File: config.mk
export PLATFORM = asap7
export DESIGN_NAME = q_shift_reg
export DESIGN_NICKNAME = d
export VERILOG_FILES = /design/src/rtl/q_shift_reg.sv
export SDC_FILE = /design/constraint.sdc
export NUM_CORES = 1
export LEC_CHECK = 0
export BUFFER_PORTS_ARGS = -buffer_cell BUFx4_ASAP7_75t_R
export CORE_MARGIN = 1.2
export CORE_UTILIZATION = 54
export CORNER = TC
export DETAILED_ROUTE_END_ITERATION = 12
export GPL_TIMING_DRIVEN = 0
export PLACE_DENSITY = 0.83
export RECOVER_POWER = 100
export SETUP_SLACK_MARGIN = 30.0
export SLEW_MARGIN = 40
export SYNTH_ARGS = -nofsm -noshare
export SYNTH_HDL_FRONTEND = slang
export SYNTH_SLANG_ARGS = --single-unit
File: constraint.sdc
# times in ps, capacitances in fF
create_clock -name clk -period 420 [get_ports clk]
set_clock_uncertainty 20 [all_clocks]
set_input_delay 21 -clock clk [delete_from_list [all_inputs] [get_ports clk]]
set_output_delay 21 -clock clk [all_outputs]
set_load 0.5 [all_outputs]
File: src/rtl/q_shift_reg.sv
// Q register for the sequential multiplier/divider: load, Booth right shift, divider left shift.
// Optional macro QREG_ROTATE_EN turns the left shift into a left rotate (sin ignored on shl).
module q_shift_reg #(
    parameter int               WIDTH     = 8,
    parameter logic [WIDTH-1:0] RESET_VAL = '0,
    parameter int               CNT_W     = $clog2(WIDTH + 1)
) (
    input  logic             clk,
    input  logic             rst,
    input  logic             ldp,
    input  logic [WIDTH-1:0] din,
    input  logic             shr,
    input  logic             shl,
    input  logic             sin,
    output logic [WIDTH-1:0] qout,
    output logic             q_m1,
    output logic [CNT_W-1:0] cnt,
    output logic             done
);

    localparam logic [CNT_W-1:0] CNT_MAX = CNT_W'(WIDTH);

    logic [WIDTH-1:0] qout_d;
    logic             q_m1_d;
    logic [CNT_W-1:0] cnt_d;
    logic             lsb_in;

`ifdef QREG_ROTATE_EN
    assign lsb_in = qout[WIDTH-1];
`else
    assign lsb_in = sin;
`endif

    assign done = (cnt == CNT_MAX);

    // Shift strobes are dropped once done so cnt saturates at WIDTH.
    always_comb begin
        qout_d = qout;
        q_m1_d = q_m1;
        cnt_d  = cnt;
        if (ldp) begin
            qout_d = din;
            q_m1_d = 1'b0;
            cnt_d  = '0;
        end else if (shr && !done) begin
            qout_d = {sin, qout[WIDTH-1:1]};
            q_m1_d = qout[0];
            cnt_d  = cnt + 1'b1;
        end else if (shl && !done) begin
            qout_d = {qout[WIDTH-2:0], lsb_in};
            cnt_d  = cnt + 1'b1;
        end
    end

    always_ff @(posedge clk) begin
        if (!rst) begin
            qout <= RESET_VAL;
            q_m1 <= 1'b0;
            cnt  <= '0;
        end else begin
            qout <= qout_d;
            q_m1 <= q_m1_d;
            cnt  <= cnt_d;
        end
    end

endmodule

== Word-level counts from Yosys, hierarchy flattened ==
Index checks and enable logic that the tools add are counted.

* Bits in registers: 13
* Bits of input ports: 14
* Output and inout port bits: 14
* Word-level logic and storage cells: 17

* Add/subtract/negate cells: 1
* Equal/unequal tests: 1
* Multiplexer cells: 5
* Bitwise logic cells: 1
* Reductions and logical operators: 6

{| class="wikitable"
|+ Operators by type and width
! operator !! number
|-
| 2-to-1 mux 8 bit || 3
|-
| 2-to-1 mux 4 bit || 2
|-
| adder 4 x 1 -> 4 bit, second input constant || 1
|-
| equality test 4 bit, second input constant || 1
|-
| nonzero test 3 bit || 1
|-
| logical AND 1 bit || 2
|-
| nonzero test 2 bit || 1
|-
| OR reduction 2 bit || 1
|-
| logical NOT 1 bit || 1
|-
| NOT 1 bit || 1
|}

== Logic depth before layout (Yosys ltp) ==
Gate-level depths: netlist of run 1.

* Word-level depth: 6
* Gate-level depth with buffers: 5

== Worst setup path after synthesis of run 1 ==
OpenSTA, ideal clock, no wires.

* Kind: register -> register
* From: reg cnt[1]
* To: reg qout[7]
* Data arrival time: 203.7 ps
* Required time: 379.6 ps
* Setup slack: 175.9 ps
* Stages on the path, launching flop included: 6
* Buffers on the path: 0
* Period minus slack after synthesis: 244.1 ps
* Cell sequence: DFFHQNx1 -> AND2x2 -> AO32x1 -> AND2x4 -> NOR2x1 -> AO33x2

* Word-level cells in the longest chain between the ends: 5

{| class="wikitable"
|+ Ends and longest elaborated chain
! element !! line !! RTL
|-
| from (decl) || 17 || <nowiki>output logic [CNT_W-1:0] cnt,</nowiki>
|-
| from (signal assigned) || 63 || <nowiki>cnt <= cnt_d;</nowiki>
|-
| equality test 4 bit (*) || 34 || <nowiki>assign done = (cnt == CNT_MAX);</nowiki>
|-
| logical NOT 1 bit (*) || 45, 49 ||
|-
| logical AND 1 bit || 45 || <nowiki>end else if (shr && !done) begin</nowiki>
|-
| 2-to-1 mux 8 bit || 45 ||
|-
| 2-to-1 mux 8 bit || 41 || <nowiki>if (ldp) begin</nowiki>
|-
| to (signal assigned) || 61 || <nowiki>qout <= qout_d;</nowiki>
|-
| to (decl) || 15 || <nowiki>output logic [WIDTH-1:0] qout,</nowiki>
|}

Mark *: on every way between the ends. The rest lies on a longest branch, timed or not.
A chain may end at the register's enable or synchronous reset.

== Worst setup path in the final report of run 1 ==
* From: reg cnt[1]
* To: reg qout[6]

Same word-level chain as after synthesis.

==> reports/results.tsv, run 1 <==
metric	value	unit
Worst EP arrival	277	ps
Max Cap Violations	0	
share of cells above drive strength 1	52.4	%
Antenna diodes	0	
core box area	19.1	um^2
switching part of the total	26.9	%
Reg clk slew, reported paths	24	ps
Fmax	3750	MHz
Routed WL	229	um
syn_nets	107	
slowest CP cell	DFFHQNx1	
R2R Setup Slk	154	ps
GRT overflow	0	
Antenna Nets Post-Route	0	
Async SR Flop Fraction	0	%
drt wl/cell	1.47	um
M4 WL post-DR	13	um
post-CTS sizing	0	
fraction of power consumed by sequential logic	48.3	%
Yosys top cell by area	DFFHQNx1	
Bufs and invs on worst path	1	
DP Wirelength	185	um
Placer Congestion	0.491	
# clock sinks	13	
Die Wd	6.92	um
Top delay family on crit path	compound AO/OA/AOI/OAI gates	
depth of the worst hold-timing path	3	
Seq/Total Area, Yosys	34.3	%
die area	47.9	um^2
post-synth cell types	22	
Max IR drop VDD	0.00221	V
Hold Buf Count CTS	0	
HP Class	input pin to flop	
nature of the critical path startpoint	flop	
DR vias	856	
final setup fails	0	
unrepaired setup endpoints after global routing	no	
Hold Path Origin	rst	
worst path required time	430	ps
Max Root-Sink Buffers	2	
post-CTS setup repair buffer count	0	
DRT iter0 DRCs	24	
Die Y	6.92	um
starting utilization of the core area	57.7	%
Mapped Cells	93	
status	complete, no violations	
M3 wire length	115	um
CTS H-tree lvls	1	
pins over their slew limit	0	
Clock Tree Root	BUFx2	
Worst-Skew Late Latency	41	ps
Least-Margin Pin Slew	80.6	ps
Synth Register Bits	13	
TritonCTS buffer count	3	
P_int	62.8	uW
switching power	23.1	uW
vias in the first global route	937	
Clk pwr share	25.1	%
crit path kind	flop to flop	
R2R cell count	5	
Reg-to-Reg Start	cnt[1]$_SDFFE_PP0P_	
crit path time final	266	ps
worst hold endpoint	cnt[1]$_SDFFE_PP0P_	
count leader, synth	NAND2x1	
Mapped Area	11.0	um^2
IO Pins	28	
Placement Rows	16	
reg-to-reg endpoint	qout[6]$_SDFFE_PN0P_	
Lkg Pwr	13.5	nW
Tot GR Track Use	6.09	%
worst path cell trace	NAND2x1 > OA31x2 > BUFx2 > OA21x2 > OA211x2	
Final Util	78.0	%
largest net degree at the start of global routing	11	
drt pass-1 iters	3	
largest cells by area after synthesis	DFFHQNx1, NAND2x1, OA21x2, OA211x2, INVx1	
share of the synthesized area in the top cell type	34.3	%
crit path capture type	flop	
Net count, final	139	
Final period util	63.4	%
CTS tree	done	
final hold vios	0	
Top FF cell, synth	DFFHQNx1	
highest routed metal layer	M5	
top post-synthesis cells by count	NAND2x1, INVx1, DFFHQNx1, OA21x2, OA211x2	
Critical Path Max Stage Delay	73	ps
global-route wire length before repair	379	um
setup tns final	0	ps
PD cells	5760	nW/um^2
area grow syn2layout	35.3	%
DRC viols	0	
relative slew slack	74.8	%
synth warn	1	
Routed M2 length	82	um
port buffer count	27	
CP Max Fanout	10	
Mean Syn Cell Area	0.119	um^2
Vias/cell	5.49	
Comb power frac	26.6	%
## sequential cells by signal, summed over array words and instances (netlist names)
name and count:
qout 8, q_m1 1, cnt 4
## worst register-to-register path: cells and delay by family, from the launching register on
kind / cells / stage delay (ps)
compound gates: 3 / 99
flops: 1 / 73
buf+inv: 1 / 41
simple gates: 1 / 22
## layer usage
metal	global-route usage, %	vias up
M7	0	-
M6	0	0
M5	3.52	0
M4	2.23	21
M3	12.4	38
M2	11.5	424
M1	-	373
## through the flow
step,instances,setup WS (ps),area [um^2],hold slack [ps],power [mW]
3_5_place_dp,152,166,14.7,54.1,0.0661
2_1_floorplan,93,176,11.0,24.8,0.0570
5_1_grt,156,146,14.9,4.72,0.0885
6_report,156,154,14.9,5.61,0.0859
4_1_cts,156,166,15.0,5.95,0.0861
3_3_place_gp,152,166,14.7,53.3,0.0659
## power by group through the flow
stage	combinational, mW	clock [mW]	sequential [mW]
after floorplan	0.0143	0	0.0427
after global placement	0.0229	0	0.0429
after detailed placement	0.0232	0	0.0429
after CTS	0.0232	0.0213	0.0415
after global routing	0.0240	0.0228	0.0417
final	0.0229	0.0216	0.0415
## layout make-up
type,count,area [um^2]
Buffer,2,0.146
Inverter,16,0.729
Clock buffer,4,0.292
Timing Repair Buffer,27,2.76
Tap cell,32,0.933
Sequential cell,13,3.79
Multi-Input combinational cell,62,6.28
Fill cell,121,4.20
## cell families (layout without fill, tap and decap cells)
kind of cell,Yosys count,after routing,share of synthesized area [%]
xor+xnor,1,1,1.45
compound gates,26,26,27.1
flops,13,13,34.3
simple gates,35,35,28.4
buf+inv,18,49,8.72
## placed cells by master, fill, tap and decap left out, drive strengths merged
master | synthesis | routed
AND2 | 4 | 4
AND3 | 4 | 4
AO21 | 1 | 1
AO32 | 1 | 1
AO33 | 2 | 2
BUF | 2 | 33
DFFHQN | 13 | 13
INV | 16 | 16
NAND2 | 17 | 17
NOR2 | 2 | 2
OA21 | 12 | 12
OA211 | 7 | 7
OA31 | 1 | 1
OAI21 | 2 | 2
OR2 | 3 | 3
OR3 | 5 | 5
XNOR2 | 1 | 1
## worst max-delay path by stage
stage / from / cells past startpoint / slack, ps / endpoint
global route: cnt[1]$_SDFFE_PP0P_ / 5 / 146 / qout[6]$_SDFFE_PN0P_
detailed placement: cnt[1]$_SDFFE_PP0P_ / 5 / 166 / qout[7]$_SDFFE_PN0P_
CTS: cnt[1]$_SDFFE_PP0P_ / 5 / 166 / qout[0]$_SDFFE_PN0P_
global placement: cnt[1]$_SDFFE_PP0P_ / 5 / 166 / qout[7]$_SDFFE_PN0P_
finish: cnt[1]$_SDFFE_PP0P_ / 5 / 154 / qout[6]$_SDFFE_PN0P_
floorplan: cnt[1]$_SDFFE_PP0P_ / 5 / 176 / qout[7]$_SDFFE_PN0P_
Note: power is estimated with default switching activity, not from simulation.
==> run 2, diff against run 1 <==
--- a/config.mk
+++ b/config.mk
@@ -5,13 +5,14 @@
 export SDC_FILE = /design/constraint.sdc
 export NUM_CORES = 1
 export LEC_CHECK = 0
+export ABC_AREA = 1
 export BUFFER_PORTS_ARGS = -buffer_cell BUFx4_ASAP7_75t_R
 export CORE_MARGIN = 1.2
-export CORE_UTILIZATION = 54
+export CORE_UTILIZATION = 53
 export CORNER = TC
 export DETAILED_ROUTE_END_ITERATION = 12
 export GPL_TIMING_DRIVEN = 0
-export PLACE_DENSITY = 0.83
+export PLACE_DENSITY = 0.79
 export RECOVER_POWER = 100
 export SETUP_SLACK_MARGIN = 30.0
 export SLEW_MARGIN = 40
==> constraint.sdc (replaced) <==
# times in ps, capacitances in fF
create_clock -name clk -period 250 [get_ports clk]
set_clock_uncertainty 20 [all_clocks]
set_input_delay 12.5 -clock clk [delete_from_list [all_inputs] [get_ports clk]]
set_output_delay 12.5 -clock clk [all_outputs]
set_load 0.5 [all_outputs]
==> run 2 against run 1 <==
Net effect: wire length is 31% higher; largest power group unchanged; via count up 37%; clock power up 73%; worst hold slack worse by 2.8 ps; final area is 39% higher; non-clock buffer count rose by 31; first-iteration DRC count decreased by 54%; synthesized cell count is 28% higher; register-to-register slack worse by 140 ps; global-route usage increased by 0.54 points; clock-buffer cell count unchanged.
==> reports/results.tsv, run 2 <==
metric	value	unit	change
GRT overflow	0		unchanged
Die Y	7.60	um	was 6.92 um
CP startpoint	cnt[3]$_SDFFE_PP0P_		was cnt[1]$_SDFFE_PP0P_
biggest registers after layout	qout x8, cnt x4, q_m1 x1		unchanged
P_int	111	uW	was 62.8 uW
DRC viols	0		unchanged
placed cells	179		was 152
crit path capture type	flop		unchanged
switching part of the total	30.5	%	was 26.9%
DR vias	1169		was 856
Clock Tree Root	BUFx2		unchanged
Placer Congestion	0.466		was 0.491
Mean Syn Cell Area	0.120	um^2	was 0.119 um^2
cell mode on critical path	BUFx2		
drt wl/cell	1.40	um	was 1.47 um
Critical Path Max Stage Delay	70	ps	was 73 ps
CTS H-tree lvls	1		unchanged
relative slew slack	85.2	%	was 74.8%
Die Wd	7.60	um	was 6.92 um
Bufs and invs on worst path	3		was 1
core box area	24.9	um^2	was 19.1 um^2
commonest non-fill, non-tap cell in the layout	BUFx2		was BUFx4
post-synth cell types	20		was 22
die area	57.8	um^2	was 47.9 um^2
worst path cell trace	INVx4 > NAND2x1 > OAI21x1 > BUFx2 > BUFx2 > AND2x4 > OA21x2		was NAND2x1 > OA31x2 > BUFx2 > OA21x2 > OA211x2
Routed WL	301	um	was 229 um
fraction of power consumed by sequential logic	43.2	%	was 48.3%
synth warn	1		unchanged
Max Root-Sink Buffers	2		unchanged
DRT iter0 DRCs	11		was 24
TritonCTS buffer count	3		unchanged
CP Max Fanout	3		was 10
Least-Margin Pin Slew	47.3	ps	was 80.6 ps
most frequent cells in the layout	BUFx2, BUFx4, OAI21x1, AOI21x1, INVx1		was BUFx4, NAND2x1, INVx1, DFFHQNx1, OA21x2
status	complete, no violations		unchanged
CTS tree	done		unchanged
largest reg by FF count	qout		unchanged
share of the synthesized area in the top cell type	26.4	%	was 34.3%
Top delay family on crit path	flip-flops		was compound AO/OA/AOI/OAI gates
Synth Register Bits	13		unchanged
area grow syn2layout	45.3	%	was 35.3%
global-route wire length before repair	507	um	was 379 um
nature of the critical path startpoint	flop		unchanged
non-filler cells, final	215		was 156
drt pass-1 iters	2		was 3
Max IR drop VDD	0.00380	V	was 0.00221 V
unrepaired setup endpoints after global routing	yes		was no
Worst-Skew Late Latency	43	ps	was 41 ps
hold_ws	2.86	ps	was 5.61 ps
final hold vios	0		unchanged
Placement Rows	18		was 16
Top FF cell, synth	DFFHQNx1		unchanged
Final period util	95.8	%	was 63.4%
Antenna diodes	0		unchanged
Clk pwr share	23.4	%	was 25.1%
worst path required time	264	ps	was 430 ps
Mapped Area	14.3	um^2	was 11.0 um^2
Tot GR Track Use	6.63	%	was 6.09%
switching power	48.5	uW	was 23.1 uW
crit path kind	flop to flop		unchanged
Seq/Total Area, Yosys	26.4	%	was 34.3%
Reg-to-Reg Start	cnt[3]$_SDFFE_PP0P_		was cnt[1]$_SDFFE_PP0P_
Final Util	83.5	%	was 78.0%
Vias/cell	5.44		was 5.49
syn_nets	133		was 107
crit path time final	239	ps	was 266 ps
IO Pins	28		unchanged
final setup fails	0		unchanged
Max Cap Violations	0		unchanged
slowest CP cell	DFFHQNx2		was DFFHQNx1
Lkg Pwr	20.9	nW	was 13.5 nW
# clock sinks	13		unchanged
port buffer count	24		was 27
Reg clk slew, reported paths	26	ps	was 24 ps
starting utilization of the core area	57.5	%	was 57.7%
count leader, synth	OAI21x1		was NAND2x1
Yosys top cell by area	DFFHQNx1		unchanged
vias in the first global route	1148		was 937
pins over their slew limit	0		unchanged
PD cells	7650	nW/um^2	was 5760 nW/um^2
largest net degree at the start of global routing	11		unchanged
Mapped Cells	119		was 93
Fmax	4180	MHz	was 3750 MHz
Async SR Flop Fraction	0	%	unchanged
max reg flops	8		unchanged
HP Class	input pin to flop		unchanged
Antenna Nets Post-Route	0		unchanged
Net count, final	194		was 139
Hold Path Origin	shr		was rst
share of cells above drive strength 1	49.7	%	was 52.4%
Comb power frac	33.4	%	was 26.6%
top post-synthesis cells by count	OAI21x1, AOI21x1, INVx1, DFFHQNx1		was NAND2x1, INVx1, DFFHQNx1, OA21x2, OA211x2
DP Wirelength	216	um	was 185 um
Worst EP arrival	253	ps	was 277 ps
largest cells by area after synthesis	DFFHQNx1, OAI21x1, AOI21x1, NAND2x1, NOR2x1		was DFFHQNx1, NAND2x1, OA21x2, OA211x2, INVx1
run 2: cell types whose count changed in the layout (fill, tap and decap cells not counted), sizes merged, moves of 4 or more:
cell / delta
AOI21: +18
OR3: -5
AND2: +8
OAI21: +17
BUF: +31
NOR2: +9
OA211: -7
OA21: -6
NAND2: -4
run 2: cell families (layout without fill, tap and decap cells):
logic type,Yosys count,count (layout),share of synthesized area [%]
AND/OR/NAND/NOR,38,38,25.4
AO/OA/AOI/OAI,44,44,35.0
buffers and inverters,23,83,12.0
XOR/XNOR,1,1,1.12
flip-flops,13,13,26.4
run 2: worst paths after layout:
kind	cells past startpoint	slack [ps]	to
max	7	11	cnt[2]$_SDFFE_PP0P_
min reg2reg	2	48	q_m1$_SDFFE_PP0P_
min	5	3	qout[1]$_SDFFE_PN0P_
max reg2reg	7	11	cnt[2]$_SDFFE_PP0P_
run 2: per-stage QoR:
step	power (mW)	setup TNS [ps]	area, um^2	setup slack, ps
6_report	0.159	0	20.8	10.6
5_1_grt	0.164	0	20.8	5.01
4_1_cts	0.159	0	20.6	11.9
3_5_place_dp	0.116	-85.3	17.8	-11.3
3_3_place_gp	0.116	-65.7	17.8	-8.84
2_1_floorplan	0.103	0	14.3	7.33
run 2: layer usage:
layer | part of all wire (%) | GRT usage, % | routed length [um] | up-vias
M7 | 0 | 0 | 0 | -
M6 | 0 | 0 | 0 | 0
M5 | 4.7 | 2.19 | 14 | 0
M4 | 8.6 | 2.99 | 26 | 17
M3 | 46 | 13.1 | 139 | 48
M2 | 40 | 14.2 | 121 | 606
M1 | - | - | - | 498
run 2: repair_timing:
| item | 4_1_cts | 5_1_grt |
|---|---|---|
| hold buffers | 18 | 0 |
| gates resized for setup | 4 | 2 |
| hold endpoints to repair | 11 | 0 |
| setup buffers | 9 | 4 |
| pin swaps | 9 | 5 |
| setup endpoints to repair | 14 | 11 |
| cloned | 1 | 0 |
run 2: final cells by class:
class / instances / area [um^2]
fillers: 124 / 4.11
well taps: 36 / 1.05
repair buffers: 56 / 5.10
inverters: 19 / 0.904
multi-input cells: 83 / 8.88
flip-flops and latches: 13 / 3.81
plain buffers: 4 / 0.787
clock buffers: 4 / 0.292
run 2: worst reg2reg max path: cells and delay by family (launching register included):
| family | cells | stage delay, ps |
|---|---|---|
| AOI/OAI and AO/OA | 2 | 46 |
| buffers and inverters | 3 | 63 |
| and+or+nand+nor | 2 | 33 |
| DFF | 1 | 70 |
run 2: power by group through the flow:
stage	Clock, mW	Sequential (mW)	Combinational (mW)
after floorplan	0	0.0714	0.0314
after global placement	0	0.0718	0.0437
after detailed placement	0	0.0718	0.0442
after CTS	0.0376	0.0688	0.0526
after global routing	0.0398	0.0690	0.0556
final	0.0373	0.0688	0.0531
==> run 3, diff against run 2 <==
--- a/config.mk
+++ b/config.mk
@@ -7,6 +7,7 @@
 export LEC_CHECK = 0
 export ABC_AREA = 1
 export BUFFER_PORTS_ARGS = -buffer_cell BUFx4_ASAP7_75t_R
+export CORE_ASPECT_RATIO = 1.4
 export CORE_MARGIN = 1.2
 export CORE_UTILIZATION = 53
 export CORNER = TC
==> run 3 against run 2 <==
Net effect: sequential cell count stayed put; utilization grew 0.47 points; wire length increased by 9.0%; non-clock buffer count grew 5; maximum frequency is 0.57% higher; worst hold slack got worse by 1.6 ps; sequential share of layout area shrank 0.62 points; clock power fell by 1%; largest cell class unchanged.
==> reports/results.tsv, run 3 (synthesis results as in run 2) <==
metric	value	unit	change
CP Max Fanout	4		was 3
Max Cap Violations	0		unchanged
Max IR drop VDD	0.00476	V	was 0.00380 V
Critical Path Max Stage Delay	71	ps	was 70 ps
hold_ws	1.27	ps	was 2.86 ps
CP startpoint	cnt[3]$_SDFFE_PP0P_		unchanged
switching power	49.0	uW	was 48.5 uW
Max Root-Sink Buffers	2		unchanged
IO Pins	28		unchanged
most frequent cells in the layout	BUFx2, BUFx4, OAI21x1, AOI21x1, INVx1		unchanged
Placer Congestion	0.453		was 0.466
worst path cell trace	INVx4 > NAND2x1 > OAI21x1 > NAND2x2 > BUFx3 > AND2x2 > AOI21x1		was INVx4 > NAND2x1 > OAI21x1 > BUFx2 > BUFx2 > AND2x4 > OA21x2
Die Wd	6.79	um	was 7.60 um
global-route wire length before repair	509	um	was 507 um
Comb power frac	34.1	%	was 33.4%
drt wl/cell	1.44	um	was 1.40 um
CTS tree	done		unchanged
die area	58.1	um^2	was 57.8 um^2
Die Y	8.55	um	was 7.60 um
Final period util	95.2	%	was 95.8%
slowest CP cell	DFFHQNx2		unchanged
Power Total	161	uW	was 159 uW
largest net degree at the start of global routing	11		unchanged
starting utilization of the core area	55.9	%	was 57.5%
setup tns final	0	ps	unchanged
crit path kind	flop to flop		unchanged
PD cells	7460	nW/um^2	was 7650 nW/um^2
final instance area	21.5	um^2	was 20.8 um^2
Placed Area	18.1	um^2	was 17.8 um^2
biggest registers after layout	qout x8, cnt x4, q_m1 x1		unchanged
Bufs and invs on worst path	2		was 3
status	complete, no violations		unchanged
R2R cell count	7		unchanged
share of cells above drive strength 1	53.3	%	was 49.7%
Final Util	84.0	%	was 83.5%
Fmax	4200	MHz	was 4180 MHz
# clock sinks	13		unchanged
worst setup margin	12.0	ps	was 10.6 ps
Clk pwr share	22.9	%	was 23.4%
non-filler cells, final	228		was 215
Clock Tree Root	BUFx2		unchanged
Worst-Skew Late Latency	42	ps	was 43 ps
crit path capture type	flop		unchanged
relative slew slack	82.2	%	was 85.2%
TritonCTS buffer count	3		unchanged
final hold vios	0		unchanged
reg-to-reg endpoint	qout[6]$_SDFFE_PN0P_		was cnt[2]$_SDFFE_PP0P_
Placement Rows	22		was 18
R2R Setup Slk	12	ps	was 11 ps
CTS H-tree lvls	1		unchanged
nature of the critical path startpoint	flop		unchanged
Hold Path Origin	sin		was shr
Top delay family on crit path	flip-flops		unchanged
Tot GR Track Use	6.93	%	was 6.63%
switching part of the total	30.5	%	about the same
Net count, final	199		was 194
placed cells	187		was 179
Least-Margin Pin Slew	56.9	ps	was 47.3 ps
DRC viols	0		unchanged
commonest non-fill, non-tap cell in the layout	BUFx2		unchanged
Reg-to-Reg Start	cnt[3]$_SDFFE_PP0P_		unchanged
Lkg Pwr	21.9	nW	was 20.9 nW
area grow syn2layout	50.4	%	was 45.3%
Worst EP arrival	247	ps	was 253 ps
DP Wirelength	214	um	was 216 um
Reg clk slew, reported paths	26	ps	about the same
worst path required time	259	ps	was 264 ps
Critical Path Sink	qout[6]$_SDFFE_PN0P_		was cnt[2]$_SDFFE_PP0P_
final setup fails	0		unchanged
largest reg by FF count	qout		unchanged
Routed WL	328	um	was 301 um
pins over their slew limit	0		unchanged
Levels on crit path	7		unchanged
Vias/cell	5.40		was 5.44
drt pass-1 iters	2		unchanged
Post-Place Setup Slack	-11.3	ps	about the same
max reg flops	8		unchanged
GRT overflow	0		unchanged
core box area	25.7	um^2	was 24.9 um^2
vias in the first global route	1212		was 1148
fraction of power consumed by sequential logic	43.0	%	was 43.2%
HP Class	input pin to flop		unchanged
port buffer count	24		unchanged
unrepaired setup endpoints after global routing	yes		unchanged
P_int	112	uW	was 111 uW
DR vias	1232		was 1169
Antenna Nets Post-Route	0		unchanged
crit path time final	238	ps	was 239 ps
Antenna diodes	0		unchanged
DRT iter0 DRCs	2		was 11
## run 3: per-layer routing
layer / up-vias / GRT usage (%) / share of wire, % / wire (um)
M7: - / 0 / 0 / 0
M6: 0 / 0 / 0 / 0
M1: 508 / - / - / -
M3: 51 / 15.2 / 59 / 194
M5: 0 / 2.94 / 3.7 / 12
M4: 18 / 2.20 / 5.5 / 18
M2: 655 / 12.9 / 31 / 102
## run 3: worst reg2reg max path: stages (launching register included)
cell and delay (ps):
DFFHQNx2 71, INVx4 12, NAND2x1 12, OAI21x1 29, NAND2x2 23, BUFx3 27
AND2x2 21, AOI21x1 11
## run 3: power by group through the flow
stage                     logic, mW  clock network [mW]  registers (mW)
after global routing         0.0575              0.0384          0.0692
after floorplan              0.0314                   0          0.0714
after CTS                    0.0526              0.0367          0.0691
after detailed placement     0.0443                   0          0.0719
after global placement       0.0439                   0          0.0718
final                        0.0548              0.0368          0.0691
## run 3: cell type report
class	instances	area (um^2)
clock buffers	4	0.292
flip-flops and latches	13	3.81
multi-input cells	83	8.88
plain buffers	4	0.787
fillers	138	4.11
well taps	44	1.28
repair buffers	61	5.51
inverters	19	0.991
## run 3: what timing repair did
action                                 in CTS  in global routing
hold buffers                               19                  0
endpoints found under the hold margin      10                  0
setup buffers                              11                  6
resized for setup                           2                 11
pin swaps                                   6                  7
cloned                                      0                  1
setup endpoints to repair                  14                 14
## run 3: worst min path at each step
stage	to	slack [ps]	cells past startpoint
after global placement	qout[5]$_SDFFE_PN0P_	17	3
after global routing	qout[0]$_SDFFE_PN0P_	3	5
after CTS	qout[0]$_SDFFE_PN0P_	0.3	5
after detailed placement	qout[5]$_SDFFE_PN0P_	18	3
after floorplan	qout[0]$_SDFFE_PN0P_	15	3
final	qout[0]$_SDFFE_PN0P_	1	5
